`src/rtl/duty_ctrl.sv`:
```
// duty_ctrl: two-button duty-cycle controller for a PWM stage.
//
// Each raw button is synchronized, debounced, then fed to a small FSM that
// issues a single step request on press, another once the press has been
// held long enough, and further requests at a fixed repeat rate after that.
// The step requests move a saturating 4-bit duty value.
//
// Ports:
//   clk       sole clock, all state on its rising edge
//   rst       asynchronous, active-high reset
//   btn_up    raw push button, high = pressed, requests duty +1
//   btn_dn    raw push button, high = pressed, requests duty -1
//   duty_cyc  registered duty value (0..15), drives the PWM duty input
//   duty_upd  one-cycle pulse in the cycle duty_cyc takes a new value
//   at_limit  registered, high while duty_cyc is 0 or 15
//
// Internal per-button state (index 0 = up, 1 = dn) is kept in the arrays
// state, hold_cnt and rpt_cnt so checkers can bind to it hierarchically.

module duty_ctrl #(
    parameter int DEB_CYCLES  = 500000,
    parameter int HOLD_CYCLES = 25000000,
    parameter int RPT_CYCLES  = 5000000,
    parameter int DUTY_INIT   = 8
) (
    input  logic       clk,
    input  logic       rst,
    input  logic       btn_up,
    input  logic       btn_dn,
    output logic [3:0] duty_cyc,
    output logic       duty_upd,
    output logic       at_limit
);

    localparam int DW = (DEB_CYCLES  > 1) ? $clog2(DEB_CYCLES)  : 1;
    localparam int HW = (HOLD_CYCLES > 1) ? $clog2(HOLD_CYCLES) : 1;
    localparam int RW = (RPT_CYCLES  > 1) ? $clog2(RPT_CYCLES)  : 1;

    localparam logic [DW-1:0] DEB_LAST  = DW'(DEB_CYCLES - 1);
    localparam logic [HW-1:0] HOLD_LAST = HW'(HOLD_CYCLES - 1);
    localparam logic [RW-1:0] RPT_LAST  = RW'(RPT_CYCLES - 1);
    localparam logic [3:0]    INIT_VAL  = 4'(DUTY_INIT);
    localparam logic          INIT_LIM  = (DUTY_INIT == 0) || (DUTY_INIT == 15);

    typedef enum logic [1:0] {
        IDLE   = 2'd0,
        HELD   = 2'd1,
        REPEAT = 2'd2
    } state_t;

    logic [1:0]    btn_raw;
    logic [1:0]    sync1;
    logic [1:0]    sync2;
    logic [1:0]    deb;
    logic [DW-1:0] deb_cnt   [2];
    state_t        state     [2];
    state_t        state_nxt [2];
    logic [HW-1:0] hold_cnt  [2];
    logic [HW-1:0] hold_nxt  [2];
    logic [RW-1:0] rpt_cnt   [2];
    logic [RW-1:0] rpt_nxt   [2];
    logic [1:0]    step;
    logic [3:0]    duty_nxt;

    assign btn_raw = {btn_dn, btn_up};

    // Two-flop synchronizer: the only flops that see the raw buttons.
    always_ff @(posedge clk or posedge rst) begin
        if (rst) begin
            sync1 <= 2'b00;
            sync2 <= 2'b00;
        end else begin
            sync1 <= btn_raw;
            sync2 <= sync1;
        end
    end

    // Debounce: count while the synchronized level disagrees with the
    // debounced level; any agreement clears the count, so a glitch shorter
    // than DEB_CYCLES never reaches the FSM.
    always_ff @(posedge clk or posedge rst) begin
        if (rst) begin
            deb <= 2'b00;
            for (int i = 0; i < 2; i++) deb_cnt[i] <= '0;
        end else begin
            for (int i = 0; i < 2; i++) begin
                if (sync2[i] == deb[i]) begin
                    deb_cnt[i] <= '0;
                end else if (deb_cnt[i] == DEB_LAST) begin
                    deb[i]     <= sync2[i];
                    deb_cnt[i] <= '0;
                end else begin
                    deb_cnt[i] <= deb_cnt[i] + 1'b1;
                end
            end
        end
    end

    // Press FSM state and timers.
    always_ff @(posedge clk or posedge rst) begin
        if (rst) begin
            for (int i = 0; i < 2; i++) begin
                state[i]    <= IDLE;
                hold_cnt[i] <= '0;
                rpt_cnt[i]  <= '0;
            end
        end else begin
            for (int i = 0; i < 2; i++) begin
                state[i]    <= state_nxt[i];
                hold_cnt[i] <= hold_nxt[i];
                rpt_cnt[i]  <= rpt_nxt[i];
            end
        end
    end

    // Next state and step requests. A debounced release always wins over a
    // timer expiring in the same cycle, so letting go never adds a step.
    always_comb begin
        step = 2'b00;
        for (int i = 0; i < 2; i++) begin
            state_nxt[i] = state[i];
            hold_nxt[i]  = hold_cnt[i];
            rpt_nxt[i]   = rpt_cnt[i];
            case (state[i])
                IDLE: begin
                    if (deb[i]) begin
                        state_nxt[i] = HELD;
                        step[i]      = 1'b1;
                        hold_nxt[i]  = '0;
                    end
                end
                HELD: begin
                    if (!deb[i]) begin
                        state_nxt[i] = IDLE;
                    end else if (hold_cnt[i] == HOLD_LAST) begin
                        state_nxt[i] = REPEAT;
                        step[i]      = 1'b1;
                        rpt_nxt[i]   = '0;
                    end else begin
                        hold_nxt[i] = hold_cnt[i] + 1'b1;
                    end
                end
                REPEAT: begin
                    if (!deb[i]) begin
                        state_nxt[i] = IDLE;
                    end else if (rpt_cnt[i] == RPT_LAST) begin
                        step[i]    = 1'b1;
                        rpt_nxt[i] = '0;
                    end else begin
                        rpt_nxt[i] = rpt_cnt[i] + 1'b1;
                    end
                end
                default: begin
                    state_nxt[i] = IDLE;
                end
            endcase
        end
    end

    // Saturating step; simultaneous up and down requests cancel.
    always_comb begin
        duty_nxt = duty_cyc;
        if (step[0] && !step[1] && (duty_cyc != 4'd15)) begin
            duty_nxt = duty_cyc + 4'd1;
        end else if (step[1] && !step[0] && (duty_cyc != 4'd0)) begin
            duty_nxt = duty_cyc - 4'd1;
        end
    end

    // Flags are derived from the next value so they line up with duty_cyc.
    always_ff @(posedge clk or posedge rst) begin
        if (rst) begin
            duty_cyc <= INIT_VAL;
            duty_upd <= 1'b0;
            at_limit <= INIT_LIM;
        end else begin
            duty_cyc <= duty_nxt;
            duty_upd <= (duty_nxt != duty_cyc);
            at_limit <= (duty_nxt == 4'd0) || (duty_nxt == 4'd15);
        end
    end

endmodule
```
`config.mk`:
```
export PLATFORM = ihp-sg13g2
export DESIGN_NAME = duty_ctrl
export DESIGN_NICKNAME = d
export VERILOG_FILES = /design/src/rtl/duty_ctrl.sv
export SDC_FILE = /design/constraint.sdc
export NUM_CORES = 1
export LEC_CHECK = 0
export BUFFER_PORTS_ARGS = -buffer_cell sg13g2_buf_2
export CORE_ASPECT_RATIO = 1.2
export CORE_UTILIZATION = 45
export CTS_CLUSTER_DIAMETER = 50
export DETAILED_ROUTE_END_ITERATION = 6
export SYNTH_ARGS = -nofsm -noshare
export SYNTH_HDL_FRONTEND = slang
export SYNTH_SLANG_ARGS = --single-unit
```
`constraint.sdc`:
```
create_clock -name clk -period 10.4 [get_ports clk]
set_clock_uncertainty 0.05 [all_clocks]
set_input_delay 2.08 -clock clk [delete_from_list [all_inputs] [get_ports clk]]
set_output_delay 2.08 -clock clk [all_outputs]
set_load 0.03 [all_outputs]
```
Yosys cells after proc, flatten, opt, wreduce, memory -nomap -nowiden:

Index checks and enable logic that the tools add are counted.

* reductions and logical operators: 23
* equality and inequality tests: 29
* bitwise operators: 2
* multiplexer cells: 46
* add/sub/neg operators: 8

Operators with widths (count)
* $mux 23: 8
* $mux 25: 6
* $pmux 25 s2: 2
* $pmux 23 s2: 2
* $mux 19: 4
* $add 25x1->25 const B: 2
* $eq 25x25->1 const B: 2
* $add 23x1->23 const B: 2
* $eq 23x23->1 const B: 2
* $add 19x1->19 const B: 2
* $eq 19x19->1 const B: 2
* $ne 2x2->1 const B: 12
* $mux 2: 8
* $reduce_and 4->1: 4
* $pmux 2 s3: 2
* $mux 1: 10
* $mux 4: 2
* $reduce_bool 2->1: 4
* $ne 3x3->1 const B: 2
* $pmux 1 s3: 2
* $reduce_and 3->1: 2
* $add 4x1->4 const B: 1
* $eq 2x1->1 const B: 2
* $eq 2x2->1 const B: 2
* other kinds (13): 21

* register bits after elaboration: 150
* output and inout bits: 6
* logic and storage cells: 123
* input port bits: 4

Longest topological paths before layout:

* depth in word-level cells: 11
* mapped depth: 12
* depth with buffers taken out: 9

Worst setup path before layout:

OpenSTA, ideal clock, no wires.

* path kind: flip-flop to output port
* start: register duty_cyc[3]
* end: output port duty_cyc[3]
* cell stages (with the launch flop): 3
* arrival: 0.425 ns
* path buffers: 1
* data required time: 8.270 ns
* slack: 7.845 ns
* path through: dfrbpq_1 -> buf_1 -> inv_1

RTL lines
* start: declaration: RTL line 30 `output logic [3:0] duty_cyc,`
* start signal: assignment: RTL line 177 `duty_cyc <= duty_nxt;`

No word-level cell between the ends.

==> impl_metrics.yaml <==
clock_tree:
  cts_tree: "done"
  clk_pin_slew_worst_paths_ns: 0.02
  ctsHoldBuffers: 0
  cts.path.max_buffers: 3
  post-cts-setup-buffers: 0
  h-tree-depth: 5
  clock_latency_ns: 0.37
  cts_resized: 0
  numCtsBuffers: 49
  clock-sinks: 150
  cts-root-buf: "buf_8"
floorplan:
  start_util: 0.455
  taps: 0
  core-area_mm2: 0.0312
  dieWidth_um: 197
  ios: 10
  die-area_mm2: 0.0452
  num_rows: 51
  fp.dieH_um: 229
placement:
  dp_hpwl_um: 14100
  portBuffers: 9
  place.gp.congestion: 0.445
logic_synthesis:
  yosysTopAreaCell: "dfrbpq_1"
  yosys_warnings: 1
  synth_cell_types: 35
  synth_area_leaders: "dfrbpq_1 (52%), nor2_1 (7.2%), xor2_1 (7.0%)"
  ys.flop_type: "dfrbpq_1"
  synthCells: 846
  yosysTopAreaCellShare: 0.518
  syn_area_per_cell_um2: 16.8
  synth.cell_area_mm2: 0.0142
  ys_seq_elements: 150
  syn_nets: 850
  yosysSeqAreaShare: 0.518
final_layout:
  final_cell_mix: "dfrbpq_1 (150), nor2_1 (141), nand2_1 (74)"
  final_common_cell: "dfrbpq_1"
  syn2layout_area_growth_pct: 10.8
  num_antenna_cells: 0
  drive_gt1_frac: 0.0804
  fin_nets: 904
timing:
  tightestPinTransition_ns: 0.485
  period_share: 0.316
  relSlewSlack: 0.806
  fmax_mhz: 304
  finalMaxSlewViolations: 0
  post-route-min-period_ns: 3.29
  drv_fanout: 1
  tns_ns: 0
  hold_viol: 0
  setup_viol: 0
  rsz0062_at_grt: "no"
power_and_ir_drop:
  p_leak_uw: 1.05
  finalPower_uw: 1450
  p_per_area_mw_per_mm2: 92.3
  peakVddDrop_mv: 2.72
worst_hold_path:
  hp-class: "register to register"
critical_path:
  worstPathArrival_ns: 3.43
  critical_path.startpoint_type: "input port"
  path_max_fanout: 8
  cp-startpoint: "rst"
  r2r-start: "hold_cnt[43]$_DFFE_PP0P_"
  reg2reg_depth: 7
  r2r_end: "duty_cyc[1]$_DFF_PP0_"
  endpoint_kind: "asynchronous set/reset pin"
  critPathKind: "input port to asynchronous set/reset pin"
  r2r_slack_ns: 8.38
  cp-endpoint: "deb_cnt[11]$_DFF_PP0_"
  critical_path_required_ns: 10.54
flow_run:
  drv_cap: 0
detailed_routing:
  wirelength_um: 19600
  routedWlPerCell_um: 21.6
  drtIter0Drc: 241
  route.vias.total: 5601
  route.detailed.drc: 0
  drt-pass1-iter-count: 4
  viasPerCell: 6.17
  ant_nets: 0
outcome:
  violations: "max-fanout violations"
  status: "complete, but fails checks"
global_routing:
  grt_max_degree: 17
  antenna_found_initial: 0
  grt_pass1_wl_um: 32900
  track_usage: 0.0604
  overflow: 0
  first_global_vias: 5711
[flip-flops by register name, indices dropped and copies added (netlist names)]
name      flops
hold_cnt     50
rpt_cnt      46
deb_cnt      38
duty_cyc      4
state         4
deb           2
sync1         2
sync2         2
at_limit      1
duty_upd      1
[kinds of logic (layout without fill, tap and decap cells)]
| logic type | after synthesis | after routing | share of synthesized area |
|---|---|---|---|
| compound gates | 63 | 63 | 0.0435 |
| xor+xnor | 109 | 109 | 0.112 |
| buf+inv | 78 | 140 | 0.0401 |
| flops | 150 | 150 | 0.518 |
| mux | 5 | 5 | 0.00640 |
| simple gates | 441 | 441 | 0.280 |
[critical path, cell delays in order]
cell and delay (ns):
buf_2 0.06, inv_1 0.15, buf_1 0.26, buf_1 0.21, buf_1 0.18, buf_1 0.24, buf_1 0.25
[report_power, final]
| part | internal (uW) | switching [uW] |
|---|---|---|
| Clock | 458 | 193 |
| Sequential | 784 | 1.36 |
| Combinational | 2.85 | 9.29 |
[how the worst min path moves through the flow]
stage / start / cells past startpoint / to
floorplan: sync1[0]$_DFF_PP0_ / 0 / sync2[0]$_DFF_PP0_
global placement: sync1[0]$_DFF_PP0_ / 0 / sync2[0]$_DFF_PP0_
detailed placement: sync1[0]$_DFF_PP0_ / 0 / sync2[0]$_DFF_PP0_
CTS: sync1[0]$_DFF_PP0_ / 0 / sync2[0]$_DFF_PP0_
global route: sync1[0]$_DFF_PP0_ / 0 / sync2[0]$_DFF_PP0_
finish: sync1[0]$_DFF_PP0_ / 0 / sync2[0]$_DFF_PP0_
[layout make-up]
cell class / instances / area [um^2]
fillers: 1776 / 15500
multi-input cells: 618 / 6260
repair buffers: 47 / 357
clock buffers: 49 / 1500
inverters: 34 / 187
clock inverters: 10 / 54.4
flip-flops and latches: 150 / 7350
[synth_stat cells, types with 4 or more instances]
cell and instances:
nand2b_1 16, a221oi_1 4, buf_2 13, buf_1 27
nor2b_1 9, xnor2_1 41, nand3b_1 5, nand3_1 46
nor4_2 4, inv_1 33, and3_1 9, nand4_1 41
a21oi_1 11, nor2_1 141, mux2_1 5, or2_1 8
o21ai_1 42, nand2_1 74, nor4_1 21, nor3_2 6
and4_1 15, xor2_1 68, and2_1 22, nor3_1 18
dfrbpq_1 150
[per-stage QoR]
stage               hold WS, ns  cells   util  setup WS (ns)  instance area [um^2]
detailed placement        0.134    849  0.454           6.71                 14200
global placement          0.136    849  0.454           6.73                 14200
global route              0.152    908  0.504           6.99                 15700
CTS                       0.141    908  0.504           7.11                 15700
finish                    0.141    908  0.504           7.11                 15700
floorplan                 0.134    846      -           5.51                 14200
[layer usage]
layer | vias to the layer above | wire, um | track usage
Metal1 | 3076 | - | -
Metal2 | 2491 | 11100 | 0.155
Metal3 | 34 | 8360 | 0.0939
Metal4 | 0 | 178 | 0
Metal5 | - | 0 | 0
Power figures use the tool's default switching activity.
